===== src/rtl/uart_pkg.sv =====
// +----------------------------------------------------------------------+
// | uart_pkg: register offsets, STATUS bit indices and FSM state types   |
// | Rev 1.0                                                              |
// +----------------------------------------------------------------------+
`default_nettype none

package uart_pkg;

  localparam logic [1:0] c_reg_txdata = 2'd0;
  localparam logic [1:0] c_reg_rxdata = 2'd1;
  localparam logic [1:0] c_reg_status = 2'd2;

  localparam int c_stat_tx_full   = 0;
  localparam int c_stat_tx_empty  = 1;
  localparam int c_stat_rx_empty  = 2;
  localparam int c_stat_rx_full   = 3;
  localparam int c_stat_overrun   = 4;
  localparam int c_stat_frame_err = 5;

  typedef enum logic [1:0] {
    TX_IDLE  = 2'd0,
    TX_START = 2'd1,
    TX_DATA  = 2'd2,
    TX_STOP  = 2'd3
  } tx_state_t;

  typedef enum logic [1:0] {
    RX_IDLE  = 2'd0,
    RX_START = 2'd1,
    RX_DATA  = 2'd2,
    RX_STOP  = 2'd3
  } rx_state_t;

endpackage

`default_nettype wire


===== src/rtl/uart_fifo.sv =====
// +----------------------------------------------------------------------+
// | uart_fifo: synchronous show-ahead FIFO, extra pointer bit for full   |
// | Rev 1.0                                                              |
// +----------------------------------------------------------------------+
`default_nettype none

module uart_fifo #(
  parameter int WIDTH = 8,
  parameter int DEPTH = 8
) (
  input  logic             clk,
  input  logic             rst_n,
  input  logic             push,
  input  logic             pop,
  input  logic [WIDTH-1:0] wdata,
  output logic [WIDTH-1:0] rdata,
  output logic             full,
  output logic             empty
);

  localparam int AW = $clog2(DEPTH);

  logic [WIDTH-1:0] r_mem [DEPTH];
  logic [AW:0]      r_wr_ptr;
  logic [AW:0]      r_rd_ptr;
  logic             w_do_push;
  logic             w_do_pop;

  assign empty = (r_wr_ptr == r_rd_ptr);
  assign full  = (r_wr_ptr[AW] != r_rd_ptr[AW]) &&
                 (r_wr_ptr[AW-1:0] == r_rd_ptr[AW-1:0]);

  // A pop frees the slot this cycle, so a push into a full FIFO may proceed.
  assign w_do_pop  = pop & ~empty;
  assign w_do_push = push & (~full | w_do_pop);
  assign rdata     = r_mem[r_rd_ptr[AW-1:0]];

  always_ff @(posedge clk or negedge rst_n) begin
    if (!rst_n) begin
      r_wr_ptr <= '0;
      r_rd_ptr <= '0;
    end else begin
      if (w_do_push) r_wr_ptr <= r_wr_ptr + 1'b1;
      if (w_do_pop)  r_rd_ptr <= r_rd_ptr + 1'b1;
    end
  end

  always_ff @(posedge clk) begin
    if (w_do_push) r_mem[r_wr_ptr[AW-1:0]] <= wdata;
  end

endmodule

`default_nettype wire


===== src/rtl/uart_mmio.sv =====
// +----------------------------------------------------------------------+
// | uart_mmio: memory-mapped 8N1 UART with TX/RX FIFOs and sticky status |
// | Rev 1.0                                                              |
// +----------------------------------------------------------------------+
`default_nettype none

module uart_mmio #(
  parameter int CLOCK_FREQ       = 25000000,
  parameter int BIT_RATE         = 9600,
  parameter int UART_BUFFER_SIZE = 8
) (
  input  logic        clk,
  input  logic        rst_n,
  input  logic        rd_en_i,
  input  logic        wr_en_i,
  input  logic [31:0] addr_i,
  input  logic [31:0] data_i,
  output logic [31:0] data_o,
  output logic        ack_o,
  input  logic        rx,
  output logic        tx
);

  import uart_pkg::*;

  localparam int CLKS_PER_BIT = CLOCK_FREQ / BIT_RATE;
  localparam int CNT_W        = $clog2(CLKS_PER_BIT);

  localparam logic [CNT_W-1:0] c_cnt_last = CNT_W'(CLKS_PER_BIT - 1);
  localparam logic [CNT_W-1:0] c_cnt_half = CNT_W'(CLKS_PER_BIT / 2 - 1);
  localparam logic [CNT_W-1:0] c_cnt_one  = CNT_W'(1);

  // Bus side
  logic        r_ack;
  logic [31:0] r_data;
  logic        w_accept;
  logic        w_is_wr;
  logic [1:0]  w_reg;
  logic [31:0] w_status;
  logic [31:0] w_rd_data;
  logic        w_stat_clr;
  logic        w_unused_bits;

  // FIFO side
  logic       w_tx_push, w_tx_pop, w_tx_full, w_tx_empty;
  logic [7:0] w_tx_rdata;
  logic       w_rx_pop, w_rx_full, w_rx_empty;
  logic [7:0] w_rx_rdata;

  // TX FSM
  tx_state_t        r_tx_state;
  logic [CNT_W-1:0] r_tx_cnt;
  logic [2:0]       r_tx_bit;
  logic [7:0]       r_tx_shift;
  logic             r_tx;

  // RX FSM
  rx_state_t        r_rx_state;
  logic [CNT_W-1:0] r_rx_cnt;
  logic [2:0]       r_rx_bit;
  logic [7:0]       r_rx_shift;
  logic             r_rx_s1, r_rx_s2, r_rx_prev;
  logic             r_rx_push;
  logic             r_overrun;
  logic             r_frame_err;

  assign w_unused_bits = ^{addr_i[31:4], addr_i[1:0], data_i[31:8]};

  // Simultaneous read and write requests are handled as a write.
  assign w_accept   = ~r_ack & (rd_en_i | wr_en_i);
  assign w_is_wr    = wr_en_i;
  assign w_reg      = addr_i[3:2];
  assign w_tx_push  = w_accept & w_is_wr & (w_reg == c_reg_txdata);
  assign w_stat_clr = w_accept & w_is_wr & (w_reg == c_reg_status);
  assign w_rx_pop   = w_accept & ~w_is_wr & (w_reg == c_reg_rxdata) & ~w_rx_empty;

  always_comb begin
    w_status                   = '0;
    w_status[c_stat_tx_full]   = w_tx_full;
    w_status[c_stat_tx_empty]  = w_tx_empty;
    w_status[c_stat_rx_empty]  = w_rx_empty;
    w_status[c_stat_rx_full]   = w_rx_full;
    w_status[c_stat_overrun]   = r_overrun;
    w_status[c_stat_frame_err] = r_frame_err;
  end

  always_comb begin
    w_rd_data = '0;
    if (!w_is_wr) begin
      case (w_reg)
        c_reg_rxdata: if (!w_rx_empty) w_rd_data = {24'b0, w_rx_rdata};
        c_reg_status: w_rd_data = w_status;
        default:      w_rd_data = '0;
      endcase
    end
  end

  always_ff @(posedge clk or negedge rst_n) begin
    if (!rst_n) begin
      r_ack  <= 1'b0;
      r_data <= '0;
    end else begin
      r_ack  <= w_accept;
      r_data <= w_accept ? w_rd_data : '0;
    end
  end

  assign ack_o  = r_ack;
  assign data_o = r_data;

  uart_fifo #(.WIDTH(8), .DEPTH(UART_BUFFER_SIZE)) u_tx_fifo (
    .clk   (clk),
    .rst_n (rst_n),
    .push  (w_tx_push),
    .pop   (w_tx_pop),
    .wdata (data_i[7:0]),
    .rdata (w_tx_rdata),
    .full  (w_tx_full),
    .empty (w_tx_empty)
  );

  uart_fifo #(.WIDTH(8), .DEPTH(UART_BUFFER_SIZE)) u_rx_fifo (
    .clk   (clk),
    .rst_n (rst_n),
    .push  (r_rx_push),
    .pop   (w_rx_pop),
    .wdata (r_rx_shift),
    .rdata (w_rx_rdata),
    .full  (w_rx_full),
    .empty (w_rx_empty)
  );

  // Load a new frame from idle, or straight out of the last stop-bit cycle.
  assign w_tx_pop = ~w_tx_empty &
                    ((r_tx_state == TX_IDLE) ||
                     ((r_tx_state == TX_STOP) && (r_tx_cnt == c_cnt_last)));

  always_ff @(posedge clk or negedge rst_n) begin
    if (!rst_n) begin
      r_tx_state <= TX_IDLE;
      r_tx_cnt   <= '0;
      r_tx_bit   <= '0;
      r_tx_shift <= '0;
      r_tx       <= 1'b1;
    end else begin
      case (r_tx_state)
        TX_START: r_tx <= 1'b0;
        TX_DATA:  r_tx <= r_tx_shift[0];
        default:  r_tx <= 1'b1;
      endcase

      if (w_tx_pop) begin
        r_tx_shift <= w_tx_rdata;
        r_tx_cnt   <= '0;
        r_tx_state <= TX_START;
      end else begin
        case (r_tx_state)
          TX_IDLE: r_tx_cnt <= '0;
          TX_START: begin
            if (r_tx_cnt == c_cnt_last) begin
              r_tx_cnt   <= '0;
              r_tx_bit   <= '0;
              r_tx_state <= TX_DATA;
            end else begin
              r_tx_cnt <= r_tx_cnt + c_cnt_one;
            end
          end
          TX_DATA: begin
            if (r_tx_cnt == c_cnt_last) begin
              r_tx_cnt   <= '0;
              r_tx_shift <= {1'b0, r_tx_shift[7:1]};
              r_tx_bit   <= r_tx_bit + 3'd1;
              if (r_tx_bit == 3'd7) r_tx_state <= TX_STOP;
            end else begin
              r_tx_cnt <= r_tx_cnt + c_cnt_one;
            end
          end
          TX_STOP: begin
            if (r_tx_cnt == c_cnt_last) begin
              r_tx_cnt   <= '0;
              r_tx_state <= TX_IDLE;
            end else begin
              r_tx_cnt <= r_tx_cnt + c_cnt_one;
            end
          end
          default: r_tx_state <= TX_IDLE;
        endcase
      end
    end
  end

  assign tx = r_tx;

  // Sticky flags share this block so a set in the same cycle overrides a clear.
  always_ff @(posedge clk or negedge rst_n) begin
    if (!rst_n) begin
      r_rx_s1     <= 1'b1;
      r_rx_s2     <= 1'b1;
      r_rx_prev   <= 1'b1;
      r_rx_state  <= RX_IDLE;
      r_rx_cnt    <= '0;
      r_rx_bit    <= '0;
      r_rx_shift  <= '0;
      r_rx_push   <= 1'b0;
      r_overrun   <= 1'b0;
      r_frame_err <= 1'b0;
    end else begin
      r_rx_s1   <= rx;
      r_rx_s2   <= r_rx_s1;
      r_rx_prev <= r_rx_s2;
      r_rx_push <= 1'b0;
      if (w_stat_clr) begin
        r_overrun   <= 1'b0;
        r_frame_err <= 1'b0;
      end

      case (r_rx_state)
        RX_IDLE: begin
          if (r_rx_prev && !r_rx_s2) begin
            r_rx_cnt   <= '0;
            r_rx_state <= RX_START;
          end
        end
        RX_START: begin
          if (r_rx_cnt == c_cnt_half) begin
            r_rx_cnt   <= '0;
            r_rx_bit   <= '0;
            r_rx_state <= r_rx_s2 ? RX_IDLE : RX_DATA;
          end else begin
            r_rx_cnt <= r_rx_cnt + c_cnt_one;
          end
        end
        RX_DATA: begin
          if (r_rx_cnt == c_cnt_last) begin
            r_rx_cnt   <= '0;
            r_rx_shift <= {r_rx_s2, r_rx_shift[7:1]};
            r_rx_bit   <= r_rx_bit + 3'd1;
            if (r_rx_bit == 3'd7) r_rx_state <= RX_STOP;
          end else begin
            r_rx_cnt <= r_rx_cnt + c_cnt_one;
          end
        end
        RX_STOP: begin
          if (r_rx_cnt == c_cnt_last) begin
            r_rx_cnt   <= '0;
            r_rx_state <= RX_IDLE;
            if (!r_rx_s2)       r_frame_err <= 1'b1;
            else if (w_rx_full) r_overrun   <= 1'b1;
            else                r_rx_push   <= 1'b1;
          end else begin
            r_rx_cnt <= r_rx_cnt + c_cnt_one;
          end
        end
        default: r_rx_state <= RX_IDLE;
      endcase
    end
  end

endmodule

`default_nettype wire

===== config.mk =====
export PLATFORM = asap7
export DESIGN_NAME = uart_mmio
export DESIGN_NICKNAME = d
export VERILOG_FILES = /design/src/rtl/uart_pkg.sv /design/src/rtl/uart_fifo.sv /design/src/rtl/uart_mmio.sv
export SDC_FILE = /design/constraint.sdc
export NUM_CORES = 1
export LEC_CHECK = 0
export BUFFER_PORTS_ARGS = -buffer_cell BUFx2_ASAP7_75t_R
export CAP_MARGIN = 0
export CORE_MARGIN = 1
export CORE_UTILIZATION = 30
export CORNER = WC
export DETAILED_ROUTE_END_ITERATION = 10
export SYNTH_ARGS = -nofsm -noshare
export SYNTH_HDL_FRONTEND = slang
export SYNTH_SLANG_ARGS = --single-unit

===== constraint.sdc =====
# times in ps, capacitances in fF
create_clock -name clk -period 1020 [get_ports clk]
set_input_delay 255 -clock clk [delete_from_list [all_inputs] [get_ports clk]]
set_output_delay 255 -clock clk [all_outputs]
set_load 1 [all_outputs]

# Word-level counts from Yosys, hierarchy flattened
# Memories as Yosys holds them, arrays and structs flattened.
# Cells that the tools add are included.
[op_classes]
add_sub_neg = 8
n_mux = 51
bitwise = 22
eq_ne = 30
n_reduce_logical = 22
[op_table]
columns = ["op", "count"]
rows = [
  ["two-way mux 32 bit", 2],
  ["case mux 32 bit (2 select lines)", 1],
  ["two-way mux 12 bit", 5],
  ["case mux 12 bit (3 select lines)", 1],
  ["two-way mux 8 bit", 4],
  ["adder 12 x 1 -> 12 bit (second input constant)", 2],
  ["== test 12 bit (second input constant)", 2],
  ["case mux 12 bit (2 select lines)", 1],
  ["two-way mux 2 bit", 11],
  ["two-way mux 1 bit", 17],
  ["adder 4 x 1 -> 4 bit (second input constant)", 4],
  ["!= test 2 bit (second input constant)", 7],
  ["bitwise AND 1 bit", 12],
  ["== test 12 x 11 -> 1 bit (second input constant)", 1],
  ["two-way mux 3 bit", 4],
  ["case mux 3 bit (2 select lines)", 2],
  ["== test 2 bit (second input constant)", 5],
  ["AND reduction 5 bit", 2],
  ["!= test 3 x 2 -> 1 bit (second input constant)", 3],
  ["== test 4 bit", 2],
  ["case mux 2 bit (4 select lines)", 1],
  ["nonzero test 2 bit", 4],
  ["inverter 1 bit", 7],
  ["adder 3 x 1 -> 3 bit (second input constant)", 2],
  ["other kinds (18)", 31],
]
[word_totals]
out_inout_bits = 34
input_bits = 69
elab_cells = 156
ram_bits = 128
register_bits = 106
n_memories = 2
[mem_list]
columns = ["name", "words", "width", "rd", "rd_ports_with_merged_regs", "write_ports", "line_no", "source"]
rows = [
  ["u_rx_fifo.r_mem", 8, 8, 1, 0, 1, "uart_fifo.sv:23", "logic [WIDTH-1:0] r_mem [DEPTH];"],
  ["u_tx_fifo.r_mem", 8, 8, 1, 0, 1, "uart_fifo.sv:23", ""],
]

# Logic depth before layout (Yosys ltp)
# Gate-level depths: netlist of run 1.
[logic_depth]
depth_word = 10
mapped_depth = 9
mapped_depth_nobuf = 6

# Modules after synthesis
# A second synthesis of run 1 with hierarchy kept.
[hier_totals]
cells_unflattened = 1231
hier_area_um2 = 161.313
[by_module_without_submodules]
columns = ["module", "seq_area_each_um2", "cells_each", "n_inst", "area_per_inst_um2"]
rows = [
  ["uart_fifo", 21.695, 437, 2, 55.302],
  ["uart_mmio", 25.019, 357, 1, 50.709],
]

# Worst setup path after synthesis of run 1
# No wires, ideal clock.
[synth_path]
path_kind = "input port to flip-flop"
from = "input wr_en_i"
to = "memory u_tx_fifo.r_mem[0][7]"
required_time_ps = 991.6
cell_stages = 8
path_buffers = 2
path_slack_ps = 405.8
setup_time_ps = 28.4
t_arrival_ps = 585.8
path_cell_list = "INVx1 -> OR4x1 -> OR4x1 -> AO21x1 -> BUFx3 -> BUFx2 -> NAND2x1 -> OA21x2"
[synth_via]
elab_chain_cells = 7
[synth_rtl]
columns = ["element", "line_no", "source"]
rows = [
  ["start: declaration", "uart_mmio.sv:15", "input logic wr_en_i,"],
  ["bitwise OR 1 bit", "uart_mmio.sv:70", "assign w_accept = ~r_ack & (rd_en_i | wr_en_i);"],
  ["bitwise AND 1 bit", "uart_mmio.sv:70", ""],
  ["bitwise AND 1 bit (*) (2 in a row)", "uart_mmio.sv:73", "assign w_tx_push = w_accept & w_is_wr & (w_reg == c_reg_txdata);"],
  ["bitwise AND 1 bit (*)", "uart_fifo.sv:35", "assign w_do_push = push & (~full | w_do_pop);"],
  ["two-way mux 1 bit (*)", "uart_fifo.sv:49", "if (w_do_push) r_mem[r_wr_ptr[AW-1:0]] <= wdata;"],
  ["two-way mux 1 bit (implied by the code) (*)", "uart_fifo.sv:49", ""],
  ["end: declaration", "uart_fifo.sv:23", ""],
]
# Mark *: on every way between the ends. The rest lies on a longest branch, timed or not.

# Final worst setup path of run 1
[layout_path]
from = "register u_tx_fifo.r_rd_ptr[0]"
to = "memory u_tx_fifo.r_mem[2][3]"
[layout_via]
elab_chain_cells = 8
elab_cells_between_ends = 11
classes_between = "eq/ne: 2; mux: 2; bitwise: 6; reduce/logical: 1"
[layout_rtl]
columns = ["element", "line_no", "source"]
rows = [
  ["start: declaration", "uart_fifo.sv:25", "logic [AW:0] r_rd_ptr;"],
  ["start signal: assignment", "uart_fifo.sv:44", "if (w_do_pop) r_rd_ptr <= r_rd_ptr + 1'b1;"],
  ["== test 4 bit", "uart_fifo.sv:29", "assign empty = (r_wr_ptr == r_rd_ptr);"],
  ["inverter 1 bit", "uart_fifo.sv:34, uart_mmio.sv:134", ""],
  ["bitwise AND 1 bit", "uart_mmio.sv:134", "assign w_tx_pop = ~w_tx_empty &"],
  ["bitwise AND 1 bit", "uart_fifo.sv:34", "assign w_do_pop = pop & ~empty;"],
  ["bitwise OR 1 bit (*)", "uart_fifo.sv:35", ""],
  ["bitwise AND 1 bit (*)", "uart_fifo.sv:35", ""],
  ["two-way mux 1 bit (*)", "uart_fifo.sv:49", ""],
  ["two-way mux 1 bit (implied by the code) (*)", "uart_fifo.sv:49", ""],
]
# Marks and branches as above.

==> implementation parameters, run 1 <==
Parameter                              Value

Logic synthesis
  Dominant cells by area after synthesis    DFFHQNx1 (25%), DFFASRHQNx1 (21%), NAND2x1 (10%), OA21x2 (6.1%), OA211x2 (5.0%)
  Cells after Synth    1124
  Top cell type by total area after synthesis    DFFHQNx1
  Number of synthesized register bits    210
  Predominant post-synthesis flop cell    DFFHQNx1
  Warnings, synthesis    1
  Mapped cell area    150 um2
  Proportion of netlist area held by the largest area contributor    24.8%
  Sequential area share after synthesis    45.5%
  Netlist cell types    36
  Fraction of registers with async set/reset    39.0%
  Average cell area after synthesis    around 0.13 um2

Critical path
  R2r setup slk    377 ps
  Crit Path Category    reg2reg
  Kind of capture point of the worst setup path    flip-flop
  Largest stage delay on the critical path    approximately 180 ps
  Data arrival, critical path    738 ps
  Slowest-stage cell, CP    DFFASRHQNx1
  Launching element type of the critical path    flip-flop
  Maximum fanout count along the critical path    20
  Critical Path, Cell by Cell    XNOR2x2 > AND3x1 > AND2x2 > AOI211x1 > BUFx2 > NAND2x1 > AO21x1
  Kind of cell adding the most delay to the critical path    flip-flops
  Required time worst endpoint    1114 ps
  Bufs and invs on worst path    1

Cells and area
  Most common cell after layout, fill and taps aside    NAND2x1
  Most frequent cells in the layout    NAND2x1 (174), INVx1 (132), DFFHQNx1 (128)
  Area added between synthesis and finish    6.07%
  Filler Cell Count    between 2000 and 2500
  Share of cells above drive strength 1    approximately a quarter
  Layout Nets    1236
  Footprint of the multi-input gates    67.9 um2
  Cell Count, Final, Fillers Out    between 1000 and 1500
  Total inserted antenna cells    0
  Sequential cell area in the final layout    68.4 um2
  Layout Cell Area excl Fill    160 um2

Clocking
  Cts hold-fix bufs    0
  Maximum clock path buffer count    3
  Post CTS Setup Buffer Count    0
  H-tree lvl count    1
  Clock Root Buffer    BUFx8
  Clk Latency, worst-skew pair    116 ps
  Post-CTS clock slew at the launch and capture registers of the worst setup and hold paths    21 ps
  Clock buffers created by TritonCTS    14
  Number of sinks on the clock net    210
  Count of cells resized by post-cts repair    0
  Clock tree from TritonCTS    done

Drt
  Final wirelength    around 2800 um
  Number of antenna-violating nets in the routed design    0
  Detailed Route Iter0 Violations    253
  Remaining routing DRC violations    0
  Average routed wire per standard cell    2.12 um
  Initial DRT Pass Iterations    4
  Vias per cell    7.17
  Total via count in the routed design    9607

Outcome
  Outcome    finished, final reports clean

Timing
  F_max    1550 MHz
  Final Critical Period    643 ps
  RSZ-0062 raised after global routing    false
  Setup Skew    9.94 ps
  Count of endpoints failing hold in the final timing report    0
  Setup_tns    0 ps
  Number of max-slew violations in the final report    0
  Slew @ Worst Pin    roughly 260 ps
  Worst slew margin    17.8%
  Final setup violation count    0
  Crit share post-route    63.1%

Global routing
  Most heavily used metal layer in global routing    M2
  Overflow after GRT    0
  M3 track utilization from global routing    a little under an eighth
  Grt M2 use    roughly 14%
  First-pass GRT wire length    4390 um
  Total routing resource utilization after global routing    around 5.7%
  M4 track demand over resource in global routing    under 10%
  Maximum number of pins on one net before global-route repair    69
  Vias in the first global route    around 8500

Place
  HPWL after DPL    between 1500 and 2000 um
  Count of placed standard cells including taps    1315
  Post-place instance area    154 um2
  Quantity of I/O buffers inserted on ports    24
  Gpl congestion    between 0.5 and 0.6

Floorplan
  Chip height    24.4 um
  Die Area    595 um2
  Die Wd    ~24 um
  Placement row count    82
  CORE AREA    495 um2
  Number of top-level pins    103
  Initial core utilization    30.4%

Pwr
  Cell-internal power    0.367 mW
  Fraction of power spent switching nets    27.6%
  Switching component of the power    0.141 mW
  Part of the power in registers    slightly below 50%
  Power density over the cells    3190 nW/um2
  Worst-case vdd ir drop    1420 uV
  Leakage dissipation    ~1900 nW
  Power share of the combinational group    about 20%
  Part of the total power dissipated in the clock network    30.6%

Min path
  Class of the most critical hold timing path    reg2reg

Flow run
  Max-capacitance violation count    0
final cells by class:
cell class,instances,area share (%)
clock inverters,3,0.155
well taps,164,3.00
flip-flops and latches,210,42.9
repair buffers,31,1.50
multi-input cells,672,42.6
tie cells,106,2.90
inverters,132,3.62
clock buffers,21,3.42
flip-flops by register name, summed over array words and instances (netlist names), 4 cells and up:
signal,cells
u_tx_fifo.r_rd_ptr,4
u_rx_fifo.r_mem,64
r_rx_shift,8
r_tx_cnt,12
data_o,8
u_rx_fifo.r_rd_ptr,4
r_tx_shift,8
u_tx_fifo.r_mem,64
u_tx_fifo.r_wr_ptr,4
u_rx_fifo.r_wr_ptr,4
r_rx_cnt,12
worst register-to-register path, stage by stage (launching register included):
cell and delay [ps]:
DFFASRHQNx1 183, XNOR2x2 67, AND3x1 40, AND2x2 49, AOI211x1 85, BUFx2 88, NAND2x1 65, AO21x1 45
metal layers:
metal	wire length [um]	up-vias
M2	1200	5481
M5	70	0
M4	163	63
M6	0	0
M3	1410	363
M1	-	3700
M7	0	-
kinds of logic (layout without fill, tap and decap cells):
group,Yosys count,count (layout),synth area share [%]
AND/OR/NAND/NOR,376,376,22.5
AO/OA/AOI/OAI,265,265,19.4
buffers and inverters,240,187,9.35
flip-flops,210,210,45.5
XOR/XNOR,31,31,3.30
other,2,106,0.0581
cell usage after synthesis, types with 9 or more instances:
master	count
AND2x2	29
DFFASRHQNx1	82
AND3x1	55
OA211x2	65
AND4x1	14
OA21x2	90
INVx1	132
XNOR2x2	21
DFFHQNx1	128
OR3x1	56
BUFx2	89
BUFx3	15
AO32x1	9
NOR2x1	15
OAI21x1	9
XOR2x2	10
NAND2x1	174
AOI21x1	14
OR4x1	16
AO21x1	48
metrics by stage:
step | worst slack (ps) | util, % | hold WS, ps | power [mW]
floorplan | 406 | - | 67.2 | 0.350
global placement | 317 | 31.1 | 68.7 | 0.358
detailed placement | 313 | 31.1 | 70.2 | 0.359
CTS | 370 | 32.2 | 70.4 | 0.513
global route | 341 | 32.2 | 72.4 | 0.526
finish | 377 | 32.2 | 69.7 | 0.510
power by group through the flow:
stage	sequential [mW]	clock [mW]	combinational, mW
final	0.253	0.156	0.101
after global routing	0.255	0.164	0.107
after CTS	0.253	0.159	0.101
after detailed placement	0.258	0	0.100
after global placement	0.258	0	0.0994
after floorplan	0.251	0	0.0997
worst paths after layout:
kind / startpoint / end / depth (start not counted)
setup / recovery: u_tx_fifo.r_rd_ptr[0] / u_tx_fifo.r_mem[2][3] / 7
hold / removal: r_rx_s1 / r_rx_s2 / 1
setup reg to reg: u_tx_fifo.r_rd_ptr[0] / u_tx_fifo.r_mem[2][3] / 7
hold reg to reg: r_rx_s1 / r_rx_s2 / 1
max in group asynchronous: rst_n / r_rx_prev / 2
min in group asynchronous: rst_n / r_rx_shift[6] / 1
(Power assumes the default switching activity.)
==> run 2: changes to the inputs <==
==> constraint.sdc (replaced) <==
# times in ps, capacitances in fF
create_clock -name clk -period 637 [get_ports clk]
set_input_delay 159.25 -clock clk [delete_from_list [all_inputs] [get_ports clk]]
set_output_delay 159.25 -clock clk [all_outputs]
set_load 1 [all_outputs]
==> run 2 against run 1 <==
  * Register-to-register slack worse by 300 ps
  * Die area unchanged
  * Flip-flop and latch count did not move
  * Critical endpoint is now u_tx_fifo.r_mem[4][5]
  * Largest power group unchanged
  * Highest routed layer unchanged
==> implementation parameters, run 2 (synthesis gave the netlist of run 1 again) <==
Parameter                              Value

Outcome
  Outcome    finished, final reports clean

Cells and area
  Footprint of the multi-input gates    67.9 um2
  Filler Cell Count    2251
  Cell Count, Final, Fillers Out    1359
  Sequential cell area in the final layout    between 60 and 70 um2
  Share of cells above drive strength 1    25.1%
  Area added between synthesis and finish    6.91%
  Layout Nets    around 1300
  Total inserted antenna cells    0
  Most frequent cells in the layout    NAND2x1 (174), INVx1 (132), DFFHQNx1 (128)
  Most common cell after layout, fill and taps aside    NAND2x1

Timing
  RSZ-0062 raised after global routing    false
  Worst slew margin    21.9%
  F_max    between 1500 and 2000 MHz
  Setup Skew    between 10 and 15 ps
  Setup_tns    0 ps
  Number of max-slew violations in the final report    0
  Count of endpoints failing hold in the final timing report    0
  Final Critical Period    ~560 ps
  Slew @ Worst Pin    250 ps
  Worst hold slack across all endpoints    41.1 ps
  Crit share post-route    88.7%
  Final setup violation count    0

Place
  HPWL after DPL    about 1900 um
  Gpl congestion    0.565
  Quantity of I/O buffers inserted on ports    24
  Count of placed standard cells including taps    1335

Drt
  Remaining routing DRC violations    0
  Routed M4 length    194 um
  Final wirelength    2860 um
  Detailed Route Iter0 Violations    roughly 300
  Average routed wire per standard cell    2.10 um
  Initial DRT Pass Iterations    4
  Vias per cell    7.11
  Routed wl M3    1420 um
  Number of antenna-violating nets in the routed design    0
  Routed M2 length    1170 um
  Total via count in the routed design    9661

Clocking
  Clk Latency, worst-skew pair    118 ps
  Post CTS Setup Buffer Count    0
  Clock buffers created by TritonCTS    14
  Number of sinks on the clock net    210
  Clock Root Buffer    BUFx8
  Count of cells resized by post-cts repair    0
  Post-CTS clock slew at the launch and capture registers of the worst setup and hold paths    23 ps
  Maximum clock path buffer count    3
  Cts hold-fix bufs    0
  H-tree lvl count    1
  Clock tree from TritonCTS    done

Floorplan
  Chip height    24.4 um
  Initial core utilization    30.4%
  CORE AREA    approximately 500 um2
  Placement row count    82
  Number of top-level pins    just over 100
  Die Area    about 600 um2
  Die Wd    24.4 um

Critical path
  Kind of capture point of the worst setup path    flip-flop
  Crit Path Category    reg2reg
  Largest stage delay on the critical path    117 ps
  Data arrival, critical path    655 ps
  R2r setup slk    between 70 and 80 ps
  Slowest-stage cell, CP    DFFASRHQNx1
  Required time worst endpoint    727 ps
  Launching element type of the critical path    flip-flop
  Maximum fanout count along the critical path    18
  Critical Path, Cell by Cell    AND4x1 > AND2x2 > AOI21x1 > AOI211x1 > BUFx2 > NAND2x1 > AO21x1

Global routing
  Total routing resource utilization after global routing    5.71%
  Overflow after GRT    0
  Vias in the first global route    around 8500
  First-pass GRT wire length    4420 um
  Maximum number of pins on one net before global-route repair    about 70

Flow run
  Max-capacitance violation count    0

Pwr
  Leakage dissipation    1910 nW
  Worst-case vdd ir drop    2670 uV
  Power density over the cells    5030 nW/um2
  Total design power    0.809 mW

Min path
  Class of the most critical hold timing path    in2reg
run 2: final timing paths:
check,start,depth (start not counted),end
worst max-delay path,r_tx_cnt[4],7,u_tx_fifo.r_mem[4][5]
worst min-delay path,rx,1,r_rx_s1
max in group asynchronous,rst_n,2,r_tx_shift[7]
worst min register to register,r_rx_s1,1,r_rx_s2
min in group asynchronous,rst_n,1,ack_o
worst max register to register,r_tx_cnt[4],7,u_tx_fifo.r_mem[4][5]
run 2: cell type report:
cell class / instances / share of cell area, %
clock buffers: 21 / 3.23
clock inverters: 3 / 0.154
inverters: 132 / 3.59
multi-input cells: 672 / 42.2
flip-flops and latches: 210 / 42.5
well taps: 164 / 2.97
tie cells: 106 / 2.88
repair buffers: 51 / 2.44
run 2: where the power goes:
part | switching [mW] | internal (mW) | total (mW) | leakage [nW]
clock network | 0.107 | 0.134 | 0.241 | 114
registers | 0.0332 | 0.363 | 0.397 | 554
logic | 0.0853 | 0.0851 | 0.172 | 1240
run 2: per-stage QoR:
| stage | utilization, % | setup slack (ps) | instance area, um2 |
|---|---|---|---|
| floorplan | - | 119 | 155 |
| global placement | 31.4 | 76.4 | 155 |
| detailed placement | 31.4 | 71.2 | 155 |
| CTS | 32.5 | 73.1 | 161 |
| global route | 32.5 | 42.5 | 161 |
| finish | 32.5 | 72.0 | 161 |
run 2: per-layer routing:
layer	vias up	global-route usage, %	share of wire, %
M1	3740	-	-
M2	5455	13.9	41
M3	404	11.8	50
M4	62	0.952	6.8
M5	0	1.00	2.3
M6	0	0	0
M7	-	0	0
run 2: worst max-delay path: cells and delay by family, from the launching register on:
| family | cells | cell delay [ps] |
|---|---|---|
| AND/OR/NAND/NOR | 3 | 182 |
| buffers and inverters | 1 | 78 |
| AO/OA/AOI/OAI | 3 | 155 |
| flip-flops | 1 | 117 |
==> run 3: changes to the inputs <==
--- a/config.mk
+++ b/config.mk
@@ -13,4 +13,6 @@
 export DETAILED_ROUTE_END_ITERATION = 10
 export SYNTH_ARGS = -nofsm -noshare
 export SYNTH_HDL_FRONTEND = slang
+export SYNTH_HIERARCHICAL = 1
+export SYNTH_MINIMUM_KEEP_SIZE = 0
 export SYNTH_SLANG_ARGS = --single-unit
==> run 3 against run 2 <==
  * Maximum frequency is 8.4% lower
  * Via count is 9.9% higher
  * Sequential power is 11% higher
  * Worst setup slack worse by 52 ps
  * Routed wire length is 10% higher
  * Final cell count is 9.3% higher
  * Clock skew is 1.9 ps lower
  * Cell area is 5.8% higher
  * Critical path depth is 3 higher
  * Die area is 6.6% higher
  * Synthesized cell count is 9.5% higher
  * Clock power is 3% lower
  * Critical endpoint is now u_tx_fifo/r_mem[7][2]
  * Largest cell class is now multi-input gates
==> implementation parameters, run 3 <==
Parameter                              Value

Critical path
  Bufs and invs on worst path    3
  Critical Path, Cell by Cell    XOR2x2 > OR4x1 > INVx1 > NOR2x1 > AND2x2 > INVx1 > AND5x2 > BUFx6f > NOR2x2 > OA21x2
  R2R Path End    u_tx_fifo/r_mem[7][2]
  Maximum fanout count along the critical path    36
  Slowest-stage cell, CP    DFFASRHQNx1
  Worst r2r path cells    10
  Kind of cell adding the most delay to the critical path    simple AND/OR/NAND/NOR gates
  Reg-to-Reg Start    u_tx_fifo/r_rd_ptr[3]
  Required time worst endpoint    745 ps
  Crit Path Category    reg2reg
  Largest stage delay on the critical path    roughly 110 ps
  Data arrival, critical path    between 700 and 800 ps
  Kind of capture point of the worst setup path    flip-flop
  Most repeated library cell on the critical path    INVx1
  Launching element type of the critical path    flip-flop
  R2r setup slk    20 ps

Cells and area
  Total inserted antenna cells    0
  Share of cells above drive strength 1    27.9%
  Cell Count, Final, Fillers Out    1486
  Most frequent cells in the layout    INVx1 (201), OR3x1 (156), OA21x2 (140)
  Layout Cell Area excl Fill    170 um2
  Area added between synthesis and finish    5.48%
  Layout Nets    1377
  Most common cell after layout, fill and taps aside    INVx1

Place
  Count of placed standard cells including taps    1459
  HPWL after DPL    2100 um
  Gpl congestion    approximately 0.54
  Quantity of I/O buffers inserted on ports    24
  Post-place instance area    165 um2
  Setup WS pre-CTS    2.50 ps

Clocking
  Clk Latency, worst-skew pair    118 ps
  Cts hold-fix bufs    0
  Clock buffers created by TritonCTS    14
  Maximum clock path buffer count    3
  H-tree lvl count    1
  Clock Root Buffer    BUFx8
  Post-CTS clock slew at the launch and capture registers of the worst setup and hold paths    23 ps
  Number of sinks on the clock net    210
  Clock tree from TritonCTS    done

Logic synthesis
  Dominant combinational cell family by area after synthesis    simple AND/OR/NAND/NOR gates
  Fraction of registers with async set/reset    39.0%
  Warnings, synthesis    34
  Cells after Synth    1231
  Sequential area share after synthesis    42.4%
  Top cell type by total area after synthesis    DFFHQNx1
  Xor/xnor cell area share of the yosys netlist    3.89%
  Area share of fa/ha/maj cells after synthesis    0%
  Mapped cell area    161 um2
  Number of synthesized register bits    210
  Dominant cells by area after synthesis    DFFHQNx1 (23%), DFFASRHQNx1 (19%), OA21x2 (8.9%), OR3x1 (8.5%), INVx1 (5.5%)
  Top cells by count, synth    INVx1 (201), OR3x1 (156), OA21x2 (140)
  Complex-gate fraction of the synthesized area    about a fifth
  Proportion of netlist area held by the largest area contributor    23.1%
  Average cell area after synthesis    0.131 um2
  Predominant post-synthesis flop cell    DFFHQNx1
  Netlist cell types    40
  Most frequent cell after synthesis    INVx1
  Post-synthesis simple-gate area fraction    22.2%

Global routing
  Grt M2 use    14.7%
  M3 track utilization from global routing    11.4%
  Most heavily used metal layer in global routing    M2
  Overflow after GRT    0
  Maximum number of pins on one net before global-route repair    54
  Total routing resource utilization after global routing    5.79%
  Vias in the first global route    about 9400
  M4 track demand over resource in global routing    less than 1%
  First-pass GRT wire length    4880 um

Pwr
  Worst-case vdd ir drop    2590 uV
  Power density over the cells    6790 nW/um2
  Leakage dissipation    around 2000 nW

Drt
  Remaining routing DRC violations    0
  Vias per cell    7.14
  Detailed Route Iter0 Violations    263
  Total via count in the routed design    10600
  Initial DRT Pass Iterations    3
  Final wirelength    3150 um
  Number of antenna-violating nets in the routed design    0
  Average routed wire per standard cell    around 2.1 um

Timing
  Slew @ Worst Pin    244 ps
  Final setup violation count    0
  Worst slew margin    23.8%
  Crit share post-route    96.8%
  F_max    ~1600 MHz
  Final Critical Period    just over 600 ps
  Min setup slack post-route    20.1 ps
  Count of endpoints failing hold in the final timing report    0
  Setup Skew    10.8 ps
  Number of max-slew violations in the final report    0

Floorplan
  Die Wd    25.2 um
  Placement row count    85
  Number of top-level pins    103
  Die Area    634 um2
  Initial core utilization    30.4%
  CORE AREA    about 530 um2
  Chip height    25.2 um

Min path
  End point of the most critical hold path    r_rx_s1
  Cell depth of the worst hold path    1
  Hold wc startpoint    rx
  Class of the most critical hold timing path    in2reg

Outcome
  Outcome    finished, final reports clean

Flow run
  Max-capacitance violation count    0
-- run 3: changes by cell type after synthesis, moves of 14 or more --
cell and change:
OA211x2 -14, BUFx2 -19, OR3x1 +100, AO21x2 +16
OA21x2 +50, NOR2x2 +14, AND3x1 -15, NAND2x1 -100
INVx1 +69
-- run 3: cells by family after synthesis --
kind of cell    after synthesis
simple gates                384
buf+inv                     301
compound gates              294
flops                       210
xor+xnor                     38
other cells                   4
-- run 3: area by class of cell --
type	count	area (um2)
well taps	170	4.96
fillers	2471	360
flip-flops and latches	210	68.4
tie cells	106	4.64
multi-input cells	716	73.5
repair buffers	59	4.71
inverters	201	8.79
clock buffers	20	4.84
clock inverters	4	0.335
-- run 3: how the worst max path moves through the flow --
stage | from | cells after the start | to
global placement | u_tx_fifo/r_wr_ptr[3] | 10 | u_tx_fifo/r_wr_ptr[3]
detailed placement | u_tx_fifo/r_wr_ptr[3] | 10 | u_tx_fifo/r_wr_ptr[3]
global route | u_tx_fifo/r_rd_ptr[3] | 10 | u_tx_fifo/r_mem[2][1]
CTS | u_tx_fifo/r_wr_ptr[3] | 10 | u_tx_fifo/r_mem[7][2]
finish | u_tx_fifo/r_rd_ptr[3] | 10 | u_tx_fifo/r_mem[7][2]
floorplan | u_tx_fifo/r_wr_ptr[2] | 13 | u_tx_fifo/r_mem[7][0]
-- run 3: routing by layer --
| layer | wire [um] | vias to the layer above |
|---|---|---|
| M1 | - | 4114 |
| M2 | 1370 | 5944 |
| M3 | 1510 | 493 |
| M4 | 196 | 66 |
| M5 | 71 | 0 |
| M6 | 0 | 0 |
| M7 | 0 | - |
-- run 3: metrics by stage --
step	utilization, %	TNS (ps)	total power [mW]	hold WS (ps)
finish	32.1	0	1.16	41.7
global route	32.1	-1.63	1.20	37.2
CTS	32.0	0	1.16	39.9
detailed placement	31.0	0	0.926	72.7
global placement	31.0	0	0.923	72.5
floorplan	-	0	0.907	67.2
-- run 3: repair_timing --
item	CTS	global route
setup buffers	0	3
gates resized for setup	0	4
setup endpoints to repair	0	69
-- run 3: worst reg2reg max path: stages (launching register included) --
cell,delay (ps)
DFFASRHQNx1,111
XOR2x2,57
OR4x1,81
INVx1,35
NOR2x1,27
AND2x2,46
INVx1,21
AND5x2,59
BUFx6f,57
NOR2x2,66
OA21x2,51
-- run 3: where the power goes --
part / total (mW) / internal [mW] / switching (mW)
clock: 0.234 / 0.124 / 0.109
combinational: 0.483 / 0.239 / 0.243
sequential: 0.439 / 0.395 / 0.0435
